<file path="src/rtl/wb_regfile_if.sv">
// Decode/write-back bus of the write-back register file: WB packet in, read ports and hazard status out.
interface wb_regfile_if #(
    parameter int WIDTH = 16,
    parameter int AW    = 3
);
    logic [WIDTH+AW:0] WB_In;
    logic [AW-1:0]     Rsrc1;
    logic [AW-1:0]     Rsrc2;
    logic              Src1_Use;
    logic              Src2_Use;
    logic              Issue;
    logic [AW-1:0]     Issue_Rdst;
    logic [WIDTH-1:0]  Rd1;
    logic [WIDTH-1:0]  Rd2;
    logic              Stall;
    logic              Pend_Any;

    modport master (
        output WB_In, Rsrc1, Rsrc2, Src1_Use, Src2_Use, Issue, Issue_Rdst,
        input  Rd1, Rd2, Stall, Pend_Any
    );

    modport slave (
        input  WB_In, Rsrc1, Rsrc2, Src1_Use, Src2_Use, Issue, Issue_Rdst,
        output Rd1, Rd2, Stall, Pend_Any
    );
endinterface

</file>
<file path="src/rtl/wb_regfile.sv">
// Write-back register file with per-register pending-writer scoreboard and RAW/overflow stall.
// Optional same-cycle write-back forwarding is enabled by defining WB_BYPASS_EN.
module wb_regfile #(
    parameter int WIDTH = 16,
    parameter int AW    = 3,
    parameter int PW    = 2
) (
    input  logic          clk,
    input  logic          rst,
    wb_regfile_if.slave   bus
);
    localparam int            NREG      = 2**AW;
    localparam logic [PW-1:0] PEND_MAX  = {PW{1'b1}};
    localparam logic [PW-1:0] PEND_ONE  = PW'(1);
    localparam logic [PW-1:0] PEND_ZERO = '0;

    logic [WIDTH-1:0] regs_r [NREG];
    logic [PW-1:0]    pend_r [NREG];

    logic             wb_en_s;
    logic [AW-1:0]    wb_dst_s;
    logic [WIDTH-1:0] wb_data_s;
    logic [NREG-1:0]  wb_hit_s;
    logic [NREG-1:0]  busy_s;
    logic [NREG-1:0]  inc_s;
    logic [NREG-1:0]  dec_s;
    logic             h1_s;
    logic             h2_s;
    logic             hf_s;
    logic             stall_s;
    logic             acc_s;
    logic             pend_any_s;
    logic [WIDTH-1:0] rd1_s;
    logic [WIDTH-1:0] rd2_s;

    assign {wb_en_s, wb_dst_s, wb_data_s} = bus.WB_In;

    // Per-register write-back hit and busy status seen by decode.
    // The re-issue exception keys on Issue rather than the accepted issue: when they differ
    // Stall is already high, and this keeps busy -> Stall -> accept free of a loop.
    always_comb begin
        for (int r = 0; r < NREG; r++) begin
            wb_hit_s[r] = wb_en_s && (wb_dst_s == AW'(r));
`ifdef WB_BYPASS_EN
            if (wb_hit_s[r] && (pend_r[r] == PEND_ONE) &&
                !(bus.Issue && (bus.Issue_Rdst == AW'(r)))) begin
                busy_s[r] = 1'b0;
            end else begin
                busy_s[r] = (pend_r[r] != PEND_ZERO);
            end
`else
            busy_s[r] = (pend_r[r] != PEND_ZERO);
`endif
        end
    end

    // Hazard terms, stall and issue acceptance.
    always_comb begin
        h1_s    = bus.Src1_Use && busy_s[bus.Rsrc1];
        h2_s    = bus.Src2_Use && busy_s[bus.Rsrc2];
        hf_s    = bus.Issue && (pend_r[bus.Issue_Rdst] == PEND_MAX);
        stall_s = !rst && (h1_s || h2_s || hf_s);
        acc_s   = bus.Issue && !stall_s;
    end

    // Counter increment/decrement requests; decrement never underflows.
    always_comb begin
        for (int r = 0; r < NREG; r++) begin
            inc_s[r] = acc_s && (bus.Issue_Rdst == AW'(r));
            dec_s[r] = wb_hit_s[r] && (pend_r[r] != PEND_ZERO);
        end
    end

    // Drain indicator: any register still has writers in flight.
    always_comb begin
        pend_any_s = 1'b0;
        for (int r = 0; r < NREG; r++) begin
            pend_any_s = pend_any_s | (pend_r[r] != PEND_ZERO);
        end
    end

    // Asynchronous read ports, with optional forwarding of the current write-back.
    always_comb begin
        if (rst) begin
            rd1_s = '0;
        end
`ifdef WB_BYPASS_EN
        else if (wb_hit_s[bus.Rsrc1]) begin
            rd1_s = wb_data_s;
        end
`endif
        else begin
            rd1_s = regs_r[bus.Rsrc1];
        end

        if (rst) begin
            rd2_s = '0;
        end
`ifdef WB_BYPASS_EN
        else if (wb_hit_s[bus.Rsrc2]) begin
            rd2_s = wb_data_s;
        end
`endif
        else begin
            rd2_s = regs_r[bus.Rsrc2];
        end
    end

    // Register file commit and pending-counter update; hf_s keeps counters from wrapping.
    always_ff @(posedge clk or posedge rst) begin
        if (rst) begin
            for (int r = 0; r < NREG; r++) begin
                regs_r[r] <= '0;
                pend_r[r] <= '0;
            end
        end else begin
            for (int r = 0; r < NREG; r++) begin
                if (wb_hit_s[r]) begin
                    regs_r[r] <= wb_data_s;
                end
                if (inc_s[r] && !dec_s[r]) begin
                    pend_r[r] <= pend_r[r] + PEND_ONE;
                end else if (dec_s[r] && !inc_s[r]) begin
                    pend_r[r] <= pend_r[r] - PEND_ONE;
                end
            end
        end
    end

    assign bus.Rd1      = rd1_s;
    assign bus.Rd2      = rd2_s;
    assign bus.Stall    = stall_s;
    assign bus.Pend_Any = pend_any_s;
endmodule
</file>
<file path="src/flat_wrapper.sv">
// flat-port wrapper written by rule: the top's interface ports become plain ports
module wb_regfile_flat 
#(
    parameter int WIDTH = 16,
    parameter int AW    = 3,
    parameter int PW    = 2
)
  (clk, rst, bus_WB_In, bus_Rsrc1, bus_Rsrc2, bus_Src1_Use, bus_Src2_Use, bus_Issue, bus_Issue_Rdst, bus_Rd1, bus_Rd2, bus_Stall, bus_Pend_Any);
  wb_regfile_if #(.WIDTH(WIDTH), .AW(AW)) bus_i ();
  input  logic clk;
  input  logic rst;
  input wire logic [$bits(bus_i.WB_In)-1:0] bus_WB_In;
  input wire logic [$bits(bus_i.Rsrc1)-1:0] bus_Rsrc1;
  input wire logic [$bits(bus_i.Rsrc2)-1:0] bus_Rsrc2;
  input wire logic [$bits(bus_i.Src1_Use)-1:0] bus_Src1_Use;
  input wire logic [$bits(bus_i.Src2_Use)-1:0] bus_Src2_Use;
  input wire logic [$bits(bus_i.Issue)-1:0] bus_Issue;
  input wire logic [$bits(bus_i.Issue_Rdst)-1:0] bus_Issue_Rdst;
  output wire logic [$bits(bus_i.Rd1)-1:0] bus_Rd1;
  output wire logic [$bits(bus_i.Rd2)-1:0] bus_Rd2;
  output wire logic [$bits(bus_i.Stall)-1:0] bus_Stall;
  output wire logic [$bits(bus_i.Pend_Any)-1:0] bus_Pend_Any;
  assign bus_i.WB_In = bus_WB_In;
  assign bus_i.Rsrc1 = bus_Rsrc1;
  assign bus_i.Rsrc2 = bus_Rsrc2;
  assign bus_i.Src1_Use = bus_Src1_Use;
  assign bus_i.Src2_Use = bus_Src2_Use;
  assign bus_i.Issue = bus_Issue;
  assign bus_i.Issue_Rdst = bus_Issue_Rdst;
  assign bus_Rd1 = bus_i.Rd1;
  assign bus_Rd2 = bus_i.Rd2;
  assign bus_Stall = bus_i.Stall;
  assign bus_Pend_Any = bus_i.Pend_Any;
  wb_regfile #(.WIDTH(WIDTH), .AW(AW), .PW(PW)) u_core (.clk(clk), .rst(rst), .bus(bus_i));
endmodule
</file>
<file path="config.mk">
export PLATFORM = asap7
export DESIGN_NAME = wb_regfile_flat
export DESIGN_NICKNAME = d
export VERILOG_FILES = /design/src/rtl/wb_regfile_if.sv /design/src/rtl/wb_regfile.sv /design/src/flat_wrapper.sv
export SDC_FILE = /design/constraint.sdc
export NUM_CORES = 1
export LEC_CHECK = 0
export ABC_AREA = 1
export BUFFER_PORTS_ARGS = -buffer_cell BUFx4_ASAP7_75t_R
export CORE_ASPECT_RATIO = 1.75
export CORE_MARGIN = 1
export CORE_UTILIZATION = 50
export CORNER = BC
export DETAILED_ROUTE_END_ITERATION = 12
export HOLD_SLACK_MARGIN = 15.0
export PLACE_DENSITY = 0.69
export SLEW_MARGIN = 20
export SYNTH_ARGS = -nofsm -noshare
export SYNTH_HDL_FRONTEND = slang
export SYNTH_SLANG_ARGS = --single-unit
</file>
<file path="constraint.sdc">
# times in ps, capacitances in fF
create_clock -name clk -period 1531 [get_ports clk]
set_input_delay 306.2 -clock clk [delete_from_list [all_inputs] [get_ports clk]]
set_output_delay 306.2 -clock clk [all_outputs]
set_load 0.5 [all_outputs]
</file>
**Yosys cells after proc, flatten, opt, wreduce, memory -nomap -nowiden**

Index checks and enable logic that the tools add are counted.

- $add $sub $neg: 16
- Order comparisons: 5
- Equal/unequal tests: 15
- Mux-type cells: 31
- Bitwise logic cells: 10
- Reductions and logical operators: 83

Operators with widths:

| cell | count |
|---|---|
| 16-bit binary-select mux with 3-bit select | 2 |
| 16-bit 2-to-1 mux | 6 |
| 1-bit logical AND | 45 |
| 2-bit 2-to-1 mux | 18 |
| 2-bit nonzero test | 16 |
| 3-bit == test, second input constant | 8 |
| 1-bit zero test | 18 |
| 2-bit by 1-bit adder with 2-bit output, second input constant | 8 |
| 2-bit by 1-bit subtractor with 2-bit output, second input constant | 8 |
| 3-bit by 2-bit == test with 1-bit output, second input constant | 4 |
| 4-bit greater-or-equal comparator, second input constant | 3 |
| 3-bit inverter with 4-bit output | 3 |
| 3-bit by 4-bit < comparator with 1-bit output, second input constant | 2 |
| 1-bit bitwise OR | 7 |
| 1-bit binary-select mux with 3-bit select | 2 |
| 2-bit binary-select mux with 3-bit select | 1 |
| 3-bit by 1-bit == test with 1-bit output, second input constant | 2 |
| 3-bit zero test | 2 |
| 2-bit == test, second input constant | 1 |
| 1-bit logical OR | 2 |
| 1-bit 2-to-1 mux | 2 |

- Flip-flop bits (word level): 144
- Output and inout bits: 34
- Logic and storage cells: 176

**Depth between registers and ports, before layout**

Gate-level depths: netlist of run 1.

- Depth in word-level cells: 15
- Mapped depth: 14
- Depth with buffers taken out: 12

**Worst setup path after synthesis of run 1**

OpenSTA, ideal clock, no wires.

- Path type: input to register
- Start point: in rst
- End point: reg u_core.pend_r[13] (netlist bit)
- Setup time: 15.0 ps
- Data arrival time: 744.1 ps
- Required time: 1516.0 ps
- Setup slack: 771.9 ps
- Stages: 7
- Path through: BUFx2 -> INVx1 -> OAI21x1 -> BUFx6f -> NAND3x1 -> OAI21x1 -> AOI21x1

- Longest elaborated chain between the ends: 8
- Elaborated cells on any way between the ends: 10
- Classes of those cells: mux: 1; reduce/logical: 9

RTL lines:

| item | line | text |
|---|---|---|
| start, declared | flat_wrapper.sv:11 | `input logic rst;` |
| 1-bit zero test (*) | wb_regfile.sv:62 | `stall_s = !rst && (h1_s \|\| h2_s \|\| hf_s);` |
| 1-bit logical AND (*) | wb_regfile.sv:62 |  |
| 1-bit zero test (*) | wb_regfile.sv:63 | `acc_s = bus.Issue && !stall_s;` |
| 1-bit logical AND (*) | wb_regfile.sv:63 |  |
| 1-bit logical AND (*) | wb_regfile.sv:69 | `inc_s[r] = acc_s && (bus.Issue_Rdst == AW'(r));` |
| 1-bit zero test | wb_regfile.sv:123 | `end else if (dec_s[r] && !inc_s[r]) begin` |
| 1-bit logical AND | wb_regfile.sv:123 |  |
| 2-bit nonzero test (no source line) | n/a |  |
| end signal, assigned by index | wb_regfile.sv:122 | `pend_r[r] <= pend_r[r] + PEND_ONE;` |
| end signal, assigned by index | wb_regfile.sv:124 | `pend_r[r] <= pend_r[r] - PEND_ONE;` |
| end, declared | wb_regfile.sv:18 | `logic [PW-1:0] pend_r [NREG];` |

Mark *: on every way between the ends. The rest lies on a longest branch, timed or not.
A chain may end at the register's enable or synchronous reset.

**Worst setup path after layout of run 1**

- Start point: in bus_Rsrc2[0]
- End point: out bus_Stall

- Longest elaborated chain between the ends: 6

RTL lines:

| item | line | text |
|---|---|---|
| start, declared | flat_wrapper.sv:14 | `input wire logic [$bits(bus_i.Rsrc2)-1:0] bus_Rsrc2;` |
| 1-bit binary-select mux with 3-bit select | wb_regfile.sv:60 | `h2_s = bus.Src2_Use && busy_s[bus.Rsrc2];` |
| 1-bit 2-to-1 mux (implied by the code) | wb_regfile.sv:60 |  |
| 1-bit logical AND | wb_regfile.sv:60 |  |
| 1-bit logical OR (2 in series) | wb_regfile.sv:62 |  |
| 1-bit logical AND | wb_regfile.sv:62 |  |
| end, declared | flat_wrapper.sv:21 | `output wire logic [$bits(bus_i.Stall)-1:0] bus_Stall;` |

No other way between the ends. The select of a mux whose other input is x is not followed.

==> results of run 1 <==
through the flow:
stage,hold slack (ps),utilization,area [um^2]
6_report,55.7,0.578,156
5_1_grt,57.2,0.578,156
3_5_place_dp,54.4,0.553,149
2_1_floorplan,52.3,-,144
4_1_cts,55.1,0.578,156
3_3_place_gp,54.4,0.553,149
where the power goes:
part	switching, W	internal (W)	total [W]
Combinational	0.0000867	0.0000870	0.000174
Clock	0.0000623	0.000121	0.000184
Sequential	0.0000411	0.000168	0.000209
final cells by class:
cell class | count | area, um^2
clock buffers | 24 | 6.50
clock inverters | 4 | 0.306
fillers | 1534 | 114
inverters | 46 | 2.25
multi-input cells | 791 | 74.3
flip-flops and latches | 144 | 54.6
well taps | 160 | 4.67
tie cells | 144 | 6.30
repair buffers | 68 | 6.93
worst reg2reg max path: cells and delay by family, from the launching register on:
family             cells  stage delay [ps]
AOI/OAI and AO/OA      4               77
DFF                    1               56
and+or+nand+nor        6              116
worst paths after layout:
path                                                      from                              to  slack (ps)
worst min register to register  u_core.regs_r[120]$_DFFE_PP0P_  u_core.regs_r[120]$_DFFE_PP0P_          56
worst min-delay path            u_core.regs_r[120]$_DFFE_PP0P_  u_core.regs_r[120]$_DFFE_PP0P_          56
min in group asynchronous                                  rst   u_core.regs_r[35]$_DFFE_PP0P_         347
worst max-delay path                              bus_Rsrc2[0]                       bus_Stall         600
max in group asynchronous                                  rst   u_core.regs_r[44]$_DFFE_PP0P_        1030
worst max register to register    u_core.pend_r[5]$_DFFE_PP0P_   u_core.pend_r[15]$_DFFE_PP0P_        1275
placed cells by master (no fill, tap or decap), types with 14 or more instances in the layout:
cell type	netlist	final
AND2x2	23	23
AND3x1	14	14
AO21x1	456	456
AOI21x1	50	50
BUFx16f	0	16
BUFx4	1	67
DFFASRHQNx1	144	144
INVx1	37	36
NAND2x1	19	19
NAND3x1	16	16
NOR2x1	161	161
OAI21x1	25	25
TIEHIx1	1	144
flip-flops by register name, indices dropped and copies added (netlist names):
| register | flops |
|---|---|
| u_core.regs_r | 128 |
| u_core.pend_r | 16 |
cells by family (layout without fill, tap and decap cells):
family / Yosys count / count (layout) / synth area share
and+or+nand+nor: 246 / 246 / 0.170
xor gates and xnor gates: 8 / 8 / 0.0102
other: 1 / 144 / 0.000318
DFF: 144 / 144 / 0.397
AOI/OAI and AO/OA: 537 / 537 / 0.359
buffers and inverters: 130 / 142 / 0.0636
routing by layer:
metal	global-route usage	vias to the layer above	routed length (um)
M5	0.0264	2	80
M3	0.264	666	1880
M2	0.261	5732	1110
M1	-	3797	-
M7	0	-	0
M6	0	0	0
M4	0.0320	57	350
==> results.toml, run 1 <==
[final_layout]
area_growth_pct = 13.2
layout.nets = 1246
fin_cells = 1381
post_route_cells_drive_above_1_share = 0.109
diodes = 0

[route]
dr.first_iter.drc_count = 209
vias_per_cell = 7.43
final_antenna_net_count = 0
dr_total_vias = 10300
wl_per_cell_um = 2.48
drc = 0
routed_wl_um = 3420
dr.pass1.iters = 4

[yosys]
synth_ff_type = "DFFASRHQNx1"
yosysTopAreaCell = "DFFASRHQNx1"
yosys.area.top_type_share = 0.397
synth_area_um2 = 138
synth.area.top_cells = "DFFASRHQNx1 40%, AO21x1 29%, NOR2x1 10%"
netlist_top_cells_count = "456 x AO21x1, 161 x NOR2x1, 144 x DFFASRHQNx1"
synthMostInstantiatedCell = "AO21x1"
async_flop_share = 1.00
yosysWarnings = 1
yosysSeqAreaShare = 0.397
avgSynthCellArea_um2 = 0.129
ys_types = 27
synthesis.instances = 1066
ys_seq_elements = 144

[timing]
worst_slew_pin_slew_ps = 211
finalHoldViolCount = 0
maxSlewViolCount = 0
finalSetupTns_ps = 0
clock_skew_ps = 4.60
setup_viol = 0
fin_crit_sh = 0.608
setup_slack_ps = 600
max_freq_mhz = 1070
max_slew_margin = 0.342
rsz0062_at_grt = "no"
layout_min_cycle_time_ps = 931

[setup_path]
cpMostUsedCell = "NOR2x1"
critical_path_class = "in2out"
cp_cell_sequence = "BUFx4, INVx3, NOR2x1, OAI21x1, OAI21x1, NOR2x1, NOR2x1, AOI21x1, BUFx4"
start_kind = "input pin"
cp_data_arrival_time_ps = 625
critPathCaptureType = "output pin"
reg2reg_depth = 10
worst-path-buf-inv = 3
required_ps = 1225
crit_cells = 9
crit_fanout = 69
crit_slowest_cell = "INVx3"
crit_family = "buffers and inverters"
max_stage_delay_ps = 79

[clocking]
path_clk_slew_ps = 9
postCtsHoldBufs = 0
cts-root-buf = "BUFx8"
cts_tree = "done"
numCtsBuffers = 17
postCtsSetupBuffers = 0
clock_latency_ps = 60
ctsResizeCount = 0
cts_max_path_buffers = 2
cts_max_level = 4
clock_sinks = 144

[pwr]
power.density_nw_per_um2 = 3640
power.total_w = 0.000567
irDropWorstVdd_v = 0.00143
p_leak_nw = 71.4

[min_path]
hp-class = "reg2reg"
holdPathStages = 2

[floorplanning]
core_um2 = 269
die_w_um = 14.5
die_area_um2 = 348
num_io_pins = 68
initial_utilization = 0.511
fp.dieH_um = 23.9
rows = 80

[outcome]
status = "finished clean"

[place]
hpwl_um = 2130
gp_congestion = 0.553
dp.cells = 1353
pre_cts_slack_ps = 605
io_buffers = 67

[global_route]
grt_pass1_wl_um = 5210
grt-ovfl-total = 0
grt_max_degree = 86
grt_pass1_vias = 9144
grt.total_usage = 0.120

[flow_run]
drv_cap = 0
Power figures use the tool's default switching activity.
==> run 2, diff against run 1 <==
clock period = 889 ps   (was 1531 ps; I/O delays follow)
==> run 2 against run 1 <==
Against the previous run: power up 76%; clock skew rose by 1.6 ps; flip-flop and latch count unchanged; critical endpoint unchanged; largest cell class unchanged.
==> results.toml, run 2 (synthesis results as in run 1) <==
[timing]
setup_slack_ps = 211
clock_skew_ps = 6.20
max_slew_margin = 0.288
max_freq_mhz = 1480
maxSlewViolCount = 0
rsz0062_at_grt = "no"
hold_ws_ps = 55.5
setup_viol = 0
finalSetupTns_ps = 0
finalHoldViolCount = 0
layout_min_cycle_time_ps = 678
worst_slew_pin_slew_ps = 228
fin_crit_sh = 0.762

[place]
gp_congestion = 0.547
place_area_um2 = 149
pre_cts_slack_ps = 236
hpwl_um = 2160
io_buffers = 67
dp.cells = 1354

[setup_path]
start_kind = "input pin"
max_stage_delay_ps = 80
r2r_start = "u_core.pend_r[5]$_DFFE_PP0P_"
crit_fanout = 69
cpMostUsedCell = "NOR2x1"
crit_slowest_cell = "INVx3"
cp_data_arrival_time_ps = 500
required_ps = 711
critical_path_class = "in2out"
setup.worst_path.start = "bus_Rsrc2[0]"
critPathCaptureType = "output pin"
cp_cell_sequence = "BUFx4, INVx3, AOI21x1, OAI21x1, NAND2x1, NOR2x1, NOR2x1, NOR2x1, AOI21x1, BUFx4"

[clocking]
cts_max_level = 4
postCtsSetupBuffers = 0
clock_sinks = 144
cts_max_path_buffers = 2
numCtsBuffers = 17
cts_tree = "done"
path_clk_slew_ps = 9
cts-root-buf = "BUFx8"
ctsResizeCount = 0
clock_latency_ps = 63
postCtsHoldBufs = 0

[outcome]
status = "finished clean"

[route]
vias_per_cell = 7.52
final_antenna_net_count = 0
routed_wl_um = 3450
dr_total_vias = 10400
dr.first_iter.drc_count = 256
wl_per_cell_um = 2.50
dr.pass1.iters = 4
drc = 0

[pwr]
irDropWorstVdd_v = 0.00194
power.density_nw_per_um2 = 6380
p_leak_nw = 72.0

[min_path]
worstHoldStart = "u_core.regs_r[48]$_DFFE_PP0P_"
hp-class = "reg2reg"

[final_layout]
largest_reg_flops = 128
most-common-layout-cells = "456 x AO21x1, 161 x NOR2x1, 144 x DFFASRHQNx1, 144 x TIEHIx1, 67 x BUFx4"
fin_area_um2 = 156
layout.nets = 1247
top_regs = "u_core.regs_r: 128 flops, u_core.pend_r: 16 flops"
area_growth_pct = 13.6
post_route_cells_drive_above_1_share = 0.110
fin_cells = 1383
regMostFlops = "u_core.regs_r"
diodes = 0
final_common_cell = "AO21x1"

[floorplanning]
rows = 80
die_area_um2 = 348
die_w_um = 14.5
num_io_pins = 68
initial_utilization = 0.511
core_um2 = 269
fp.dieH_um = 23.9

[global_route]
grt.total_usage = 0.120
grt_pass1_wl_um = 5200
grt_max_degree = 86
grt_pass1_vias = 9253
grt-ovfl-total = 0

[flow_run]
drv_cap = 0
==> run 2: final timing paths <==
kind	endpoint	slack (ps)	depth (start not counted)
max	bus_Stall	211	10
min	u_core.regs_r[48]$_DFFE_PP0P_	56	2
max in group asynchronous	u_core.pend_r[7]$_DFFE_PP0P_	518	3
max reg2reg	u_core.pend_r[15]$_DFFE_PP0P_	628	10
min reg2reg	u_core.regs_r[48]$_DFFE_PP0P_	56	2
min in group asynchronous	u_core.regs_r[42]$_DFFE_PP0P_	212	2
==> run 2: metrics by stage <==
stage          utilization  total power, W
4_1_cts              0.581        0.000998
6_report             0.581        0.000998
2_1_floorplan            -        0.000616
3_3_place_gp         0.553        0.000658
5_1_grt              0.581         0.00102
3_5_place_dp         0.553        0.000661
==> run 2: worst max-delay path, delay by kind of cell <==
family          cells  cell delay, ps
compound gates      3              79
buf+inv             3             155
simple gates        4              48
==> run 2: where the power goes <==
part           leakage, nW  switching, W  internal [W]
combinational         48.2      0.000150      0.000150
sequential            16.6     0.0000713      0.000290
clock                 7.20      0.000107      0.000231
total                 72.0      0.000328      0.000670
==> run 2: area by class of cell <==
| cell class | count | area (um^2) |
|---|---|---|
| flip-flops and latches | 144 | 54.6 |
| tie cells | 144 | 6.30 |
| clock inverters | 2 | 0.160 |
| fillers | 1537 | 113 |
| inverters | 46 | 2.25 |
| clock buffers | 27 | 7.19 |
| repair buffers | 69 | 7.01 |
| well taps | 160 | 4.67 |
| multi-input cells | 791 | 74.3 |
==> run 2: routing by layer <==
metal | part of all wire | up-vias | wire [um] | GRT usage
M1 | - | 3795 | - | -
M2 | 0.32 | 5851 | 1120 | 0.261
M3 | 0.55 | 710 | 1900 | 0.268
M4 | 0.11 | 47 | 364 | 0.0289
M5 | 0.018 | 0 | 62 | 0.0248
M6 | 0 | 0 | 0 | 0
M7 | 0 | - | 0 | 0
==> run 3, diff against run 2 <==
PLACE_DENSITY = 0.71   (was 0.69)
clock period = 590 ps   (was 889 ps; I/O delays follow)
==> run 3 against run 2 <==
Against the previous run: die area stayed put; design area is 0.71% higher; via count is 0.36% lower; non-clock buffer count is 8 higher; register-to-register slack worse by 300 ps.
==> results.toml, run 3 (synthesis results as in run 1) <==
[timing]
layout_min_cycle_time_ps = 474
finalHoldViolCount = 0
fin_crit_sh = 0.803
worst_slew_pin_slew_ps = 143
max_slew_margin = 0.554
max_freq_mhz = 2110
clock_skew_ps = 5.26
rsz0062_at_grt = "no"
maxSlewViolCount = 0
finalSetupTns_ps = 0
setup_viol = 0

[route]
dr_wl_m4_um = 355
vias_per_cell = 7.44
final_antenna_net_count = 0
wl_per_cell_um = 2.47
wl_m3_um = 1900
dr_total_vias = 10400
wl_m2_um = 1100
dr.first_iter.drc_count = 264
routed_wl_um = 3440
dr.pass1.iters = 4
drc = 0

[clocking]
cts_max_path_buffers = 2
path_clk_slew_ps = 10
cts-root-buf = "BUFx8"
postCtsSetupBuffers = 0
cts_max_level = 4
numCtsBuffers = 17
clock_sinks = 144
ctsResizeCount = 0
clock_latency_ps = 61
postCtsHoldBufs = 0
cts_tree = "done"

[setup_path]
cp_cell_sequence = "BUFx4, INVx2, BUFx3, AO21x1, AO21x1, AO21x1, AOI21x1, BUFx4"
cpMostUsedCell = "AO21x1"
crit_family = "buffers and inverters"
r2r_end = "u_core.pend_r[15]$_DFFE_PP0P_"
crit_slowest_cell = "BUFx3"
crit_fanout = 36
reg2reg_depth = 11
critPathCaptureType = "output pin"
cp_data_arrival_time_ps = 356
start_kind = "input pin"
setup.worst_path.start = "bus_Rsrc1[0]"
r2r_start = "u_core.pend_r[1]$_DFFE_PP0P_"
crit_cells = 8
worst-path-buf-inv = 4
critical_path_class = "in2out"
max_stage_delay_ps = 51
required_ps = 472
crit_path_end = "bus_Rd1[7]"
rrSetupSlack_ps = 332

[final_layout]
largest_reg_flops = 128
final_common_cell = "AO21x1"
top_regs = "u_core.regs_r: 128 flops, u_core.pend_r: 16 flops"
layout.nets = 1255
most-common-layout-cells = "456 x AO21x1, 161 x NOR2x1, 144 x DFFASRHQNx1, 144 x TIEHIx1, 67 x BUFx4"
area_growth_pct = 14.4
regMostFlops = "u_core.regs_r"
diodes = 0
post_route_cells_drive_above_1_share = 0.118

[global_route]
grt.total_usage = 0.122
grt_pass1_wl_um = 5270
grt_pass1_vias = 9320
grt-ovfl-total = 0
grt_max_degree = 145

[floorplanning]
fp.dieH_um = 23.9
num_io_pins = 68
rows = 80
die_area_um2 = 348
die_w_um = 14.5
initial_utilization = 0.511
core_um2 = 269

[pwr]
p_leak_nw = 72.7
p_clk_frac = 0.333
irDropWorstVdd_v = 0.00302
seqPwrFrac = 0.365
power.total_w = 0.00150
p_sw_frac = 0.344
power_switching_w = 0.000514
p_int_w = 0.000981
power.density_nw_per_um2 = 9490
comb_power_share = 0.303

[min_path]
hp-class = "reg2reg"

[flow_run]
drv_cap = 0

[place]
io_buffers = 67
gp_congestion = 0.553
hpwl_um = 2200

[outcome]
status = "finished clean"
## run 3: changes by cell type in the layout (fill, tap and decap cells not counted), sizes merged
| cell | delta |
|---|---|
| BUF | +4 |
| INV | +6 |
| CKINVDC | +1 |
## run 3: how the worst min path moves through the flow
stage	slack, ps	end	cells past startpoint	start
2_1_floorplan	52	u_core.regs_r[31]$_DFFE_PP0P_	2	u_core.regs_r[31]$_DFFE_PP0P_
3_3_place_gp	55	u_core.regs_r[49]$_DFFE_PP0P_	2	u_core.regs_r[49]$_DFFE_PP0P_
3_5_place_dp	55	u_core.regs_r[114]$_DFFE_PP0P_	2	u_core.regs_r[114]$_DFFE_PP0P_
4_1_cts	55	u_core.regs_r[114]$_DFFE_PP0P_	2	u_core.regs_r[114]$_DFFE_PP0P_
5_1_grt	57	u_core.regs_r[49]$_DFFE_PP0P_	2	u_core.regs_r[49]$_DFFE_PP0P_
6_report	55	u_core.regs_r[114]$_DFFE_PP0P_	2	u_core.regs_r[114]$_DFFE_PP0P_
## run 3: per-stage QoR
stage / setup WS, ps / area, um^2 / util / instances / hold WS (ps)
finish: 116 / 158 / 0.585 / 1394 / 55.3
global route: 113 / 158 / 0.585 / 1394 / 57.2
CTS: 123 / 157 / 0.583 / 1393 / 55.3
detailed placement: 125 / 150 / 0.556 / 1361 / 54.8
global placement: 125 / 150 / 0.556 / 1361 / 54.6
floorplan: 19.1 / 144 / - / 1209 / 52.3
## run 3: area by class of cell
class / count / area, um^2
sequential: 144 / 54.6
clock inverter: 9 / 1.04
inverter: 46 / 2.25
fill: 1510 / 112
tie: 144 / 6.30
clock buffer: 23 / 6.43
timing repair buffer: 77 / 8.00
multi-input combinational: 791 / 74.3
tap: 160 / 4.67
## run 3: power by group through the flow
stage	sequential [W]	combinational, W	clock (W)
finish	0.000545	0.000453	0.000497
global route	0.000551	0.000473	0.000513
CTS	0.000545	0.000450	0.000500
detailed placement	0.000550	0.000448	0
global placement	0.000550	0.000444	0
floorplan	0.000533	0.000395	0
## run 3: metal layers
metal / track usage / vias up / share of wire
M4: 0.0287 / 69 / 0.10
M5: 0.0332 / 0 / 0.027
M7: 0 / - / 0
M1: - / 3816 / -
M3: 0.269 / 733 / 0.55
M2: 0.258 / 5748 / 0.32
M6: 0 / 0 / 0
## run 3: worst min-delay path, cell delays in order, from the launching register on
cell and delay [ps]:
DFFASRHQNx1 43, NOR2x1 11, AO21x1 13
